**config.mk**
```make
export PLATFORM = asap7
export DESIGN_NAME = stage_result_evaluator_flat
export DESIGN_NICKNAME = d
export VERILOG_FILES = /design/src/rtl/stage_eval_pkg.sv /design/src/rtl/stage_result_evaluator_if.sv /design/src/rtl/stage_result_evaluator_sat_accumulator.sv /design/src/rtl/stage_result_evaluator.sv /design/src/flat_wrapper.sv
export SDC_FILE = /design/constraint.sdc
export NUM_CORES = 1
export LEC_CHECK = 0
export BUFFER_PORTS_ARGS = -buffer_cell BUFx2_ASAP7_75t_R
export CELL_PAD_IN_SITES_DETAIL_PLACEMENT = 1
export CELL_PAD_IN_SITES_GLOBAL_PLACEMENT = 1
export CORE_UTILIZATION = 45
export CORNER = WC
export CTS_BUF_LIST = BUFx4_ASAP7_75t_R
export DETAILED_ROUTE_END_ITERATION = 8
export PLACE_DENSITY = 0.77
export SYNTH_ARGS = -nofsm -noshare
export SYNTH_HDL_FRONTEND = slang
export SYNTH_SLANG_ARGS = --single-unit
```
**constraint.sdc**
```tcl
# times in ps, capacitances in fF
create_clock -name clk_fpga -period 560 [get_ports clk_fpga]
set_input_delay 56 -clock clk_fpga [delete_from_list [all_inputs] [get_ports clk_fpga]]
set_output_delay 56 -clock clk_fpga [all_outputs]
set_load 1 [all_outputs]
```
**src/rtl/stage_eval_pkg.sv**
```systemverilog
// -----------------------------------------------------------------------------
// stage_eval_pkg
// Shared definitions for the stage result evaluator:
//   - eval_state_t      : evaluator FSM states (IDLE, REQ, ACCUM, CMP, DONE)
//   - ACC_WIDTH_DEFAULT : default stage accumulator width
//   - ACC_SAT_MAX       : saturation ceiling for the default accumulator width
//   - sat_max()         : saturation ceiling for an arbitrary accumulator width
// -----------------------------------------------------------------------------
package stage_eval_pkg;

    typedef enum logic [2:0] {
        IDLE  = 3'd0,
        REQ   = 3'd1,
        ACCUM = 3'd2,
        CMP   = 3'd3,
        DONE  = 3'd4
    } eval_state_t;

    localparam int ACC_WIDTH_DEFAULT = 20;

    localparam logic [ACC_WIDTH_DEFAULT-1:0] ACC_SAT_MAX = {ACC_WIDTH_DEFAULT{1'b1}};

    // All-ones value of a w-bit accumulator, returned in a 32-bit container.
    function automatic logic [31:0] sat_max(input int w);
        logic [31:0] m;
        m = 32'd0;
        for (int i = 0; i < 32; i++) begin
            if (i < w) begin
                m[i] = 1'b1;
            end else begin
                m[i] = 1'b0;
            end
        end
        return m;
    endfunction

endpackage

```
**src/rtl/stage_result_evaluator_if.sv**
```systemverilog
// -----------------------------------------------------------------------------
// stage_result_evaluator_if
// Bundles the two handshakes the evaluator takes part in:
//   stage parameter channel : stage_req / stage_index  ->  stage_ack /
//                             stage_size / stage_threshold
//   haar value stream       : haar_valid / haar_value  ->  haar_ready
// Modports:
//   slave  : the evaluator's view (issues stage_req, consumes haar values)
//   master : the environment's view (parameter ROM reader + haar producer)
// -----------------------------------------------------------------------------
interface stage_result_evaluator_if #(
    parameter int DATA_WIDTH_8  = 8,
    parameter int DATA_WIDTH_12 = 12,
    parameter int DATA_WIDTH_16 = 16
);
    logic                     stage_req;
    logic [DATA_WIDTH_8-1:0]  stage_index;
    logic                     stage_ack;
    logic [DATA_WIDTH_8-1:0]  stage_size;
    logic [DATA_WIDTH_16-1:0] stage_threshold;
    logic                     haar_valid;
    logic [DATA_WIDTH_12-1:0] haar_value;
    logic                     haar_ready;

    modport slave (
        output stage_req,
        output stage_index,
        input  stage_ack,
        input  stage_size,
        input  stage_threshold,
        input  haar_valid,
        input  haar_value,
        output haar_ready
    );

    modport master (
        input  stage_req,
        input  stage_index,
        output stage_ack,
        output stage_size,
        output stage_threshold,
        output haar_valid,
        output haar_value,
        input  haar_ready
    );
endinterface

```
**src/rtl/stage_result_evaluator_sat_accumulator.sv**
```systemverilog
// -----------------------------------------------------------------------------
// sat_accumulator
// Registered unsigned accumulator that clamps at all-ones instead of wrapping.
// Ports:
//   clk, rst   : clock, asynchronous active-high reset
//   clear      : force accumulator to zero (has priority over add_en)
//   add_en     : add add_value this cycle
//   add_value  : IN_WIDTH-bit unsigned addend (zero-extended)
//   acc        : current accumulator value
// Requires ACC_WIDTH >= IN_WIDTH.
// -----------------------------------------------------------------------------
module sat_accumulator
    import stage_eval_pkg::*;
#(
    parameter int ACC_WIDTH = ACC_WIDTH_DEFAULT,
    parameter int IN_WIDTH  = 12
) (
    input  logic                 clk,
    input  logic                 rst,
    input  logic                 clear,
    input  logic                 add_en,
    input  logic [IN_WIDTH-1:0]  add_value,
    output logic [ACC_WIDTH-1:0] acc
);

    localparam logic [ACC_WIDTH-1:0] SAT_MAX = {ACC_WIDTH{1'b1}};

    // One extra bit catches the carry out; a set carry means the sum overflowed.
    logic [ACC_WIDTH:0] sum_s;

    // Widened sum of the current value and the zero-extended addend
    always_comb begin
        sum_s = {1'b0, acc} + {{(ACC_WIDTH + 1 - IN_WIDTH){1'b0}}, add_value};
    end

    // Accumulator register with clear priority and clamp on overflow
    always_ff @(posedge clk or posedge rst) begin
        if (rst) begin
            acc <= {ACC_WIDTH{1'b0}};
        end else if (clear) begin
            acc <= {ACC_WIDTH{1'b0}};
        end else if (add_en) begin
            acc <= sum_s[ACC_WIDTH] ? SAT_MAX : sum_s[ACC_WIDTH-1:0];
        end
    end

endmodule

```
**src/rtl/stage_result_evaluator.sv**
```systemverilog
// -----------------------------------------------------------------------------
// stage_result_evaluator
// Consumer end of the cascade classifier pipeline. For each detection window
// it fetches every stage's (size, threshold), sums that many haar values in a
// saturating accumulator and compares against the threshold. A failing stage
// rejects the window at once; passing all NUM_STAGE stages reports a face.
//
// Ports:
//   clk_fpga, reset_fpga : clock, asynchronous active-high reset
//   start                : pulse, begin a new window (honoured only when idle)
//   busy                 : high from accepted start until the verdict cycle
//   bus (slave modport)  : stage parameter req/ack and haar valid/ready stream
//   result_valid         : one-cycle verdict strobe
//   result_face          : 1 = every stage passed
//   result_stage         : rejecting stage, or NUM_STAGE for a face
//
// Optional feature, macro STAGE_TRACE_EN:
//   trace_valid          : high in every compare cycle
//   trace_sum            : the compared stage sum, held until the next compare
// -----------------------------------------------------------------------------
module stage_result_evaluator
    import stage_eval_pkg::*;
#(
    parameter int DATA_WIDTH_8  = 8,
    parameter int DATA_WIDTH_12 = 12,
    parameter int DATA_WIDTH_16 = 16,
    parameter int ACC_WIDTH     = ACC_WIDTH_DEFAULT,
    parameter int NUM_STAGE     = 25
) (
    input  logic                     clk_fpga,
    input  logic                     reset_fpga,
    input  logic                     start,
    output logic                     busy,
    stage_result_evaluator_if.slave  bus,
    output logic                     result_valid,
    output logic                     result_face,
    output logic [DATA_WIDTH_8-1:0]  result_stage
`ifdef STAGE_TRACE_EN
    ,
    output logic                     trace_valid,
    output logic [ACC_WIDTH-1:0]     trace_sum
`endif
);

    localparam logic [DATA_WIDTH_8-1:0] ZERO8      = {DATA_WIDTH_8{1'b0}};
    localparam logic [DATA_WIDTH_8-1:0] ONE8       = {{(DATA_WIDTH_8-1){1'b0}}, 1'b1};
    localparam logic [DATA_WIDTH_8-1:0] LAST_STAGE = DATA_WIDTH_8'(NUM_STAGE - 1);
    localparam logic [DATA_WIDTH_8-1:0] FACE_STAGE = DATA_WIDTH_8'(NUM_STAGE);
    // Common width so the sum and the threshold are both compared zero-extended.
    localparam int CMP_W = (ACC_WIDTH > DATA_WIDTH_16) ? ACC_WIDTH : DATA_WIDTH_16;

    eval_state_t              state;
    logic                     stage_req_r;
    logic [DATA_WIDTH_8-1:0]  stage_index_r;
    logic                     haar_ready_r;
    logic [DATA_WIDTH_8-1:0]  size_r;
    logic [DATA_WIDTH_16-1:0] thr_r;
    logic [DATA_WIDTH_8-1:0]  count_r;

    logic [ACC_WIDTH-1:0]     acc_s;
    logic                     xfer_s;
    logic                     pass_s;
    logic                     acc_clear_s;

    assign bus.stage_req   = stage_req_r;
    assign bus.stage_index = stage_index_r;
    assign bus.haar_ready  = haar_ready_r;

    // Transfer qualification, stage pass test and accumulator clear control
    always_comb begin
        xfer_s      = 1'b0;
        pass_s      = 1'b0;
        acc_clear_s = 1'b0;
        if ((state == ACCUM) && haar_ready_r && bus.haar_valid) begin
            xfer_s = 1'b1;
        end else begin
            xfer_s = 1'b0;
        end
        if (CMP_W'(acc_s) >= CMP_W'(thr_r)) begin
            pass_s = 1'b1;
        end else begin
            pass_s = 1'b0;
        end
        // Fresh sum for a new window and for every following stage.
        if ((state == IDLE) && start) begin
            acc_clear_s = 1'b1;
        end else if ((state == CMP) && pass_s) begin
            acc_clear_s = 1'b1;
        end else begin
            acc_clear_s = 1'b0;
        end
    end

    sat_accumulator #(
        .ACC_WIDTH (ACC_WIDTH),
        .IN_WIDTH  (DATA_WIDTH_12)
    ) u_acc (
        .clk       (clk_fpga),
        .rst       (reset_fpga),
        .clear     (acc_clear_s),
        .add_en    (xfer_s),
        .add_value (bus.haar_value),
        .acc       (acc_s)
    );

    // Window sequencing FSM with all handshake and verdict outputs registered
    always_ff @(posedge clk_fpga or posedge reset_fpga) begin
        if (reset_fpga) begin
            state         <= IDLE;
            busy          <= 1'b0;
            stage_req_r   <= 1'b0;
            stage_index_r <= ZERO8;
            haar_ready_r  <= 1'b0;
            size_r        <= ZERO8;
            thr_r         <= {DATA_WIDTH_16{1'b0}};
            count_r       <= ZERO8;
            result_valid  <= 1'b0;
            result_face   <= 1'b0;
            result_stage  <= ZERO8;
        end else begin
            case (state)
                IDLE: begin
                    if (start) begin
                        busy          <= 1'b1;
                        stage_index_r <= ZERO8;
                        stage_req_r   <= 1'b1;
                        state         <= REQ;
                    end
                end
                REQ: begin
                    // stage_req stays up through the ack cycle and drops after it.
                    if (bus.stage_ack) begin
                        stage_req_r <= 1'b0;
                        size_r      <= bus.stage_size;
                        thr_r       <= bus.stage_threshold;
                        count_r     <= ZERO8;
                        if (bus.stage_size == ZERO8) begin
                            state <= CMP;
                        end else begin
                            haar_ready_r <= 1'b1;
                            state        <= ACCUM;
                        end
                    end
                end
                ACCUM: begin
                    if (xfer_s) begin
                        count_r <= count_r + ONE8;
                        // size_r is nonzero here, so size_r - 1 cannot underflow.
                        if (count_r == (size_r - ONE8)) begin
                            haar_ready_r <= 1'b0;
                            state        <= CMP;
                        end
                    end
                end
                CMP: begin
                    if (pass_s) begin
                        if (stage_index_r == LAST_STAGE) begin
                            result_valid <= 1'b1;
                            result_face  <= 1'b1;
                            result_stage <= FACE_STAGE;
                            busy         <= 1'b0;
                            state        <= DONE;
                        end else begin
                            stage_index_r <= stage_index_r + ONE8;
                            stage_req_r   <= 1'b1;
                            state         <= REQ;
                        end
                    end else begin
                        result_valid <= 1'b1;
                        result_face  <= 1'b0;
                        result_stage <= stage_index_r;
                        busy         <= 1'b0;
                        state        <= DONE;
                    end
                end
                DONE: begin
                    result_valid <= 1'b0;
                    state        <= IDLE;
                end
                default: begin
                    busy         <= 1'b0;
                    stage_req_r  <= 1'b0;
                    haar_ready_r <= 1'b0;
                    result_valid <= 1'b0;
                    state        <= IDLE;
                end
            endcase
        end
    end

`ifdef STAGE_TRACE_EN
    logic [ACC_WIDTH-1:0] trace_hold_r;

    // Keep the last compared sum, since the accumulator clears on a pass
    always_ff @(posedge clk_fpga or posedge reset_fpga) begin
        if (reset_fpga) begin
            trace_hold_r <= {ACC_WIDTH{1'b0}};
        end else if (state == CMP) begin
            trace_hold_r <= acc_s;
        end
    end

    // Present the live sum during the compare cycle, the held copy afterwards
    always_comb begin
        trace_valid = 1'b0;
        trace_sum   = trace_hold_r;
        if (state == CMP) begin
            trace_valid = 1'b1;
            trace_sum   = acc_s;
        end else begin
            trace_valid = 1'b0;
            trace_sum   = trace_hold_r;
        end
    end
`endif

endmodule

```
**src/flat_wrapper.sv**
```systemverilog
// flat-port wrapper written by rule: the top's interface ports become plain ports
module stage_result_evaluator_flat import stage_eval_pkg::*;
#(
    parameter int DATA_WIDTH_8  = 8,
    parameter int DATA_WIDTH_12 = 12,
    parameter int DATA_WIDTH_16 = 16,
    parameter int ACC_WIDTH     = ACC_WIDTH_DEFAULT,
    parameter int NUM_STAGE     = 25
)
  (clk_fpga, reset_fpga, start, busy, result_valid, result_face, result_stage, bus_stage_req, bus_stage_index, bus_stage_ack, bus_stage_size, bus_stage_threshold, bus_haar_valid, bus_haar_value, bus_haar_ready);
  stage_result_evaluator_if #(.DATA_WIDTH_8(DATA_WIDTH_8), .DATA_WIDTH_12(DATA_WIDTH_12), .DATA_WIDTH_16(DATA_WIDTH_16)) bus_i ();
  input  logic clk_fpga;
  input  logic reset_fpga;
  input  logic start;
  output logic busy;
  output logic result_valid;
  output logic result_face;
  output logic [DATA_WIDTH_8-1:0] result_stage;
  output wire logic [$bits(bus_i.stage_req)-1:0] bus_stage_req;
  output wire logic [$bits(bus_i.stage_index)-1:0] bus_stage_index;
  input wire logic [$bits(bus_i.stage_ack)-1:0] bus_stage_ack;
  input wire logic [$bits(bus_i.stage_size)-1:0] bus_stage_size;
  input wire logic [$bits(bus_i.stage_threshold)-1:0] bus_stage_threshold;
  input wire logic [$bits(bus_i.haar_valid)-1:0] bus_haar_valid;
  input wire logic [$bits(bus_i.haar_value)-1:0] bus_haar_value;
  output wire logic [$bits(bus_i.haar_ready)-1:0] bus_haar_ready;
  assign bus_stage_req = bus_i.stage_req;
  assign bus_stage_index = bus_i.stage_index;
  assign bus_i.stage_ack = bus_stage_ack;
  assign bus_i.stage_size = bus_stage_size;
  assign bus_i.stage_threshold = bus_stage_threshold;
  assign bus_i.haar_valid = bus_haar_valid;
  assign bus_i.haar_value = bus_haar_value;
  assign bus_haar_ready = bus_i.haar_ready;
  stage_result_evaluator #(.DATA_WIDTH_8(DATA_WIDTH_8), .DATA_WIDTH_12(DATA_WIDTH_12), .DATA_WIDTH_16(DATA_WIDTH_16), .ACC_WIDTH(ACC_WIDTH), .NUM_STAGE(NUM_STAGE)) u_core (.clk_fpga(clk_fpga), .reset_fpga(reset_fpga), .start(start), .busy(busy), .bus(bus_i), .result_valid(result_valid), .result_face(result_face), .result_stage(result_stage));
endmodule
```
# Word level (Yosys, flattened, before mapping)
# Index checks and enable logic that the tools add are counted.
dict set report word_totals {
  ff_bits 76
  input_bits 41
  output_inout_bits 21
  elab_cells 99
}
dict set report op_classes {
  muxes 41
  bitwise 4
  n_lt_le_gt_ge 1
  n_eq_ne 15
  n_reduce_logical 22
  n_addsub 4
}
# op n
set ops {}
lappend ops {{20-bit two-way mux} 3}
lappend ops {{8-bit two-way mux} 7}
lappend ops {{8-bit one-hot mux with 2 select lines} 2}
lappend ops {{20-bit by 12-bit adder with 21-bit output} 1}
lappend ops {{20-bit by 16-bit >= comparator with 1-bit output} 1}
lappend ops {{1-bit two-way mux} 18}
lappend ops {{3-bit two-way mux} 6}
lappend ops {{8-bit by 1-bit adder with 8-bit output (second input constant)} 2}
lappend ops {{2-bit inequality test (second input constant)} 7}
lappend ops {{3-bit one-hot mux with 4 select lines} 1}
lappend ops {{5-bit AND reduction} 2}
lappend ops {{3-bit OR reduction} 3}
lappend ops {{8-bit by 5-bit equality test with 1-bit output (second input constant)} 1}
lappend ops {{8-bit equality test} 1}
lappend ops {{8-bit zero test} 1}
lappend ops {{4-bit AND reduction} 2}
lappend ops {{8-bit by 1-bit subtractor with 8-bit output (second input constant)} 1}
lappend ops {{3-bit by 2-bit equality test with 1-bit output (second input constant)} 2}
lappend ops {{1-bit one-hot mux with 3 select lines} 2}
lappend ops {{2-bit AND reduction} 3}
lappend ops {{3-bit AND reduction} 2}
lappend ops {{2-bit nonzero test} 3}
lappend ops {{1-bit logical AND} 4}
lappend ops {{1-bit inverter} 4}
lappend ops {{8 further kinds} 8}

# Depth between registers and ports, before layout
dict set report logic_depth {
  ltp_word 6
  depth_mapped 11
  depth_no_buf 11
}

# By module
# From an unflattened synthesis, not the netlist that was laid out.
dict set report hier_totals {
  hier_cells 593
  area_unflattened_um2 82.012
}
# mod seq_area_each_um2 area_per_inst_um2 cells_per_inst n_inst
set modules_own_cells {}
lappend modules_own_cells {stage_result_evaluator 21.228 50.768 355 1}
lappend modules_own_cells {sat_accumulator 7.582 31.245 238 1}

# Worst setup path after synthesis
# No wires, ideal clock.
dict set report synth_timing {
  kind {register to register}
  from {register u_core.state[1]}
  to {register u_core.count_r[7]}
  arrival_ps 533.9
  setup_ps 34.0
  stages_incl_launch_ff 9
  setup_slack_ps -7.9
  required_ps 526.0
  period_less_slack_ps 567.9
  n_path_buf 1
  cell_sequence {DFFASRHQNx1 -> BUFx2 -> AND3x1 -> OR5x1 -> OR2x2 -> OR4x1 -> OR3x1 -> XOR2x2 -> AND2x2}
}
dict set report synth_between {
  elab_chain_len 6
  elab_cells_between_ends 10
  classes_between {eq/ne (4); mux (2); reduce/logical (4)}
}
# element line_no
set synth_rtl {}
lappend synth_rtl {{from (decl)} stage_result_evaluator.sv:52} ;# eval_state_t state;
lappend synth_rtl {{from (signal assigned)} stage_result_evaluator.sv:109} ;# state <= IDLE;
lappend synth_rtl {{from (signal assigned)} stage_result_evaluator.sv:127} ;# state <= REQ;
lappend synth_rtl {{from (signal assigned)} stage_result_evaluator.sv:138} ;# state <= CMP;
lappend synth_rtl {{3-bit by 2-bit equality test with 1-bit output} {stage_result_evaluator.sv:74, stage_result_evaluator.sv:121}}
lappend synth_rtl {{1-bit logical AND (2 in a row)} stage_result_evaluator.sv:74} ;# if ((state == ACCUM) && haar_ready_r && bus.haar_valid) begin
lappend synth_rtl {{1-bit two-way mux} stage_result_evaluator.sv:74}
lappend synth_rtl {{2-bit inequality test (no source line)} -}
lappend synth_rtl {{3-bit AND reduction (no source line)} -}
lappend synth_rtl {{to (signal assigned)} stage_result_evaluator.sv:147} ;# count_r <= count_r + ONE8;
lappend synth_rtl {{to (decl)} stage_result_evaluator.sv:58} ;# logic [DATA_WIDTH_8-1:0] count_r;
# Parallel ways exist; a longest one is shown, timed or not.
# A chain may end at the register's enable or synchronous reset.

# Final worst setup path
dict set report layout_timing {
  from {register u_core.u_acc.acc[0]}
  to {register u_core.u_acc.acc[14]}
}
dict set report layout_between {
  elab_chain_len 6
  elab_cells_between_ends 10
  classes_between {add/sub (1); order compare (1); mux (6); reduce/logical (2)}
}
# element line_no
set layout_rtl {}
lappend layout_rtl {{from (decl)} stage_result_evaluator_sat_accumulator.sv:23} ;# output logic [ACC_WIDTH-1:0] acc
lappend layout_rtl {{from (signal assigned)} stage_result_evaluator_sat_accumulator.sv:39} ;# acc <= {ACC_WIDTH{1'b0}};
lappend layout_rtl {{from (signal assigned)} stage_result_evaluator_sat_accumulator.sv:41} ;# acc <= {ACC_WIDTH{1'b0}};
lappend layout_rtl {{from (signal assigned)} stage_result_evaluator_sat_accumulator.sv:43} ;# acc <= sum_s[ACC_WIDTH] ? SAT_MAX : sum_s[ACC_WIDTH-1:0];
lappend layout_rtl {{20-bit by 16-bit >= comparator with 1-bit output} stage_result_evaluator.sv:79} ;# if (CMP_W'(acc_s) >= CMP_W'(thr_r)) begin
lappend layout_rtl {{1-bit two-way mux} stage_result_evaluator.sv:79}
lappend layout_rtl {{1-bit logical AND} stage_result_evaluator.sv:87} ;# end else if ((state == CMP) && pass_s) begin
lappend layout_rtl {{1-bit two-way mux} stage_result_evaluator.sv:87}
lappend layout_rtl {{1-bit two-way mux} stage_result_evaluator.sv:85} ;# if ((state == IDLE) && start) begin
lappend layout_rtl {{20-bit two-way mux / 2-bit nonzero test (equally long branches)} -}
# Parallel ways exist; a longest one is shown, timed or not. The select of a mux whose other input is x is not followed.

==> results.yml <==
clock_network:
  cts_tree: "built"
  cts_root_buf: "BUFx4"
  htree_levels: 3
  cts_buffer_depth: 2
  clock_latency_ps: 96
  cts.sinks: 76
  cts_made_buffers: 9
  clk_pin_slew_ps: 41
sta:
  setup_viol: 7
  rsz0062_at_grt: "true"
  setup_tns_ps: -47.5
  slew_violations: 0
  skew_ps: 6.71
  hold_viol_final: 0
  tightest_slew_ps: 190
  fin_crit_ps: 574
  max_freq_mhz: 1740
  period_share_pct: 102
  setup_slack_ps: -13.5
  slew_headroom_pct: 40.7
route:
  via_per_inst: 7.07
  drtIter0Drc: 153
  wl_m2_um: 697
  vias: 6265
  drc_errors: 0
  wl_m4_um: 125
  ant_nets: 0
  m3_wirelength_mm: 1.04
  highest_layer: "M5"
  drt_wl_total_mm: 1.90
  firstDrtPassIters: 4
  wl_per_cell_um: 2.15
floorplan:
  pin_count: 62
  rows: 48
  design.die.area_um2: 230
  die_w_um: 15.2
  fp.dieH_um: 15.2
  start_util_pct: 45.9
  core_area_um2: 170
layout:
  nNetsFinal: 827
  syn2layout_area_growth_pct: 23.8
  n_antenna_cell: 0
  drive_above_1_share_pct: 44.1
  post-route-util_pct: 56.9
worst_hold_path:
  worst_hold_path_type: "in -> reg"
  hold_depth: 4
synth:
  yosys-top-cells-area: "DFFASRHQNx1 (37%), XNOR2x2 (6.2%), OA21x2 (5.4%)"
  yosysMostFrequentCell: "DFFASRHQNx1"
  synth_top_cell_by_area: "DFFASRHQNx1"
  synth_area_um2: 78.1
  ys_ff_latch: 76
  synth_common_cells: "DFFASRHQNx1 (76), INVx1 (70), OA21x2 (41)"
  ys_seq_area_share_pct: 36.9
  avgSynthCellArea_um2: 0.140
  synth_top_area_share_pct: 36.9
  synth_warnings: 1
  yosys.cell_types.count: 44
  async_flop_share_pct: 100
  synthFlopType: "DFFASRHQNx1"
  synthCells: 557
power:
  p_per_area_nw_per_um2: 7010
  seqPwrFrac_pct: 29.8
  pwr-share-clk_pct: 11.6
  power_uw: 677
  p_int_uw: 408
  power_frac_comb_pct: 58.6
  leakage_uw: 1.03
  max-vdd-ir-drop_mv: 1.74
  swShare_pct: 39.6
  power.net_switching_uw: 268
setup_path:
  max_stage_delay_ps: 102
  endpoint_kind: "flop"
  reg2reg_depth: 11
  arrival_ps: 643
  startpoint_type: "flop"
  crit_chain: "INVx2 -> NAND2x1 -> FAx1 -> AND2x2 -> AO221x1 -> AO221x1 -> NAND3x1 -> OA21x2 -> OR4x1 -> AND4x1 -> OR3x1"
  crit_fanout: 6
  cp_slowest_cell: "DFFASRHQNx1"
  required_ps: 629
  crit_type: "reg -> reg"
  crit_top_cell: "AO221x1"
placement:
  io_buffers: 61
  dp_hpwl_mm: 1.43
  place_congestion: 0.575
  dpl_worst_slack_ps: -10.8
run:
  cap_violations: 0
grt:
  grt_max_degree: 41
  track_usage_pct: 10.2
  grt_pass1_wl_mm: 3.02
  overflow: 0
  grt_pass1_vias: 6112
outcome:
  failed_checks: "setup timing"
  outcome: "complete, but fails checks"
## power by group through the flow
| stage | Combinational, uW | Clock (uW) | Sequential [uW] |
|---|---|---|---|
| 2_1_floorplan | 308 | 0 | 201 |
| 3_3_place_gp | 373 | 0 | 204 |
| 3_5_place_dp | 381 | 0 | 205 |
| 4_1_cts | 389 | 79.2 | 202 |
| 5_1_grt | 415 | 84.0 | 205 |
| 6_report | 397 | 78.4 | 202 |
## worst paths after layout
kind | slack, ps | end | start
min reg2reg | 83 | u_core.result_stage[6]$_DFFE_PP0P_ | u_core.result_stage[6]$_DFFE_PP0P_
max | -14 | u_core.u_acc.acc[14]$_DFFE_PP0P_ | u_core.u_acc.acc[0]$_DFFE_PP0P_
min | 10 | u_core.size_r[6]$_DFFE_PP0P_ | bus_stage_size[6]
max in group asynchronous | 375 | u_core.size_r[1]$_DFFE_PP0P_ | reset_fpga
min in group asynchronous | 18 | u_core.bus.haar_ready$_DFFE_PP0P_ | reset_fpga
max reg2reg | -14 | u_core.u_acc.acc[14]$_DFFE_PP0P_ | u_core.u_acc.acc[0]$_DFFE_PP0P_
## layer usage
layer / vias up / track usage (%)
M2: 3580 / 22.0
M3: 289 / 22.9
M6: 0 / 0
M7: - / 0
M5: 0 / 2.50
M4: 48 / 2.09
M1: 2348 / -
## kinds of logic after synthesis
logic type / share of synthesized area [%]
flip-flops: 36.9
AND/OR/NAND/NOR: 19.7
other: 0.0560
AO/OA/AOI/OAI: 27.2
adder cells (fa/ha/maj): 1.10
XOR/XNOR: 8.01
buffers and inverters: 7.04
## cells in the final DEF, fill, tap and decap left out, types with 4 or more instances in the layout
cell type,n
OAI22x1,5
OR4x1,9
AO22x1,14
OAI21x1,9
AND4x1,9
OR5x1,4
INVx2,8
BUFx2,155
BUFx4,9
BUFx3,8
MAJx2,5
DFFASRHQNx1,76
OA211x2,15
OA21x2,41
AOI21x1,11
XOR2x2,9
TIEHIx1,76
OR2x2,11
AND2x2,23
XNOR2x2,30
OR3x1,22
AO21x2,4
AO211x2,7
NOR2x1,20
AND3x1,19
AO221x1,10
NAND2x1,27
INVx1,67
NOR3x1,7
AO32x1,9
AO21x1,36
## area by class of cell
cell class              instances  area [um^2]
fillers                      1256         73.4
multi-input cells             381         44.1
flip-flops and latches         76         28.8
repair buffers                167         12.6
inverters                      74         3.35
tie cells                      76         3.32
well taps                      96         2.80
clock buffers                   9        0.919
clock inverters                 7        0.831
## stage by stage
step                      cell area [um^2]  cells  hold slack (ps)
final                                 96.7    886             10.3
after global routing                  96.7    886             4.71
after CTS                             95.8    879             6.99
after detailed placement              91.5    831             83.6
after global placement                91.5    831             83.4
after floorplan                       81.4    632             63.0
## critical path: cells and delay by family (launching register included)
| kind | cells | cell delay, ps |
|---|---|---|
| buf+inv | 1 | 21 |
| fa+ha+maj | 1 | 43 |
| simple gates | 6 | 212 |
| compound gates | 3 | 167 |
| flops | 1 | 102 |
## state kept, by name, indices dropped and copies added, names as in the netlist
| name | count |
|---|---|
| u_core.bus.stage_index | 8 |
| u_core.thr_r | 16 |
| u_core.result_stage | 8 |
| u_core.size_r | 8 |
| u_core.state | 3 |
| u_core.result_valid | 1 |
| u_core.u_acc.acc | 20 |
| u_core.result_face | 1 |
| u_core.bus.haar_ready | 1 |
| u_core.busy | 1 |
| u_core.count_r | 8 |
| u_core.bus.stage_req | 1 |
## what timing repair did
item / 4_1_cts / 5_1_grt
hold buffers: 25 / 0
gates cloned: 1 / 0
setup endpoints to repair: 13 / 28
setup buffers: 6 / 7
pin swaps: 11 / 23
gates resized for setup: 2 / 9
endpoints found under the hold margin: 38 / 0
No activity file was read; power rests on OpenSTA's default activity.
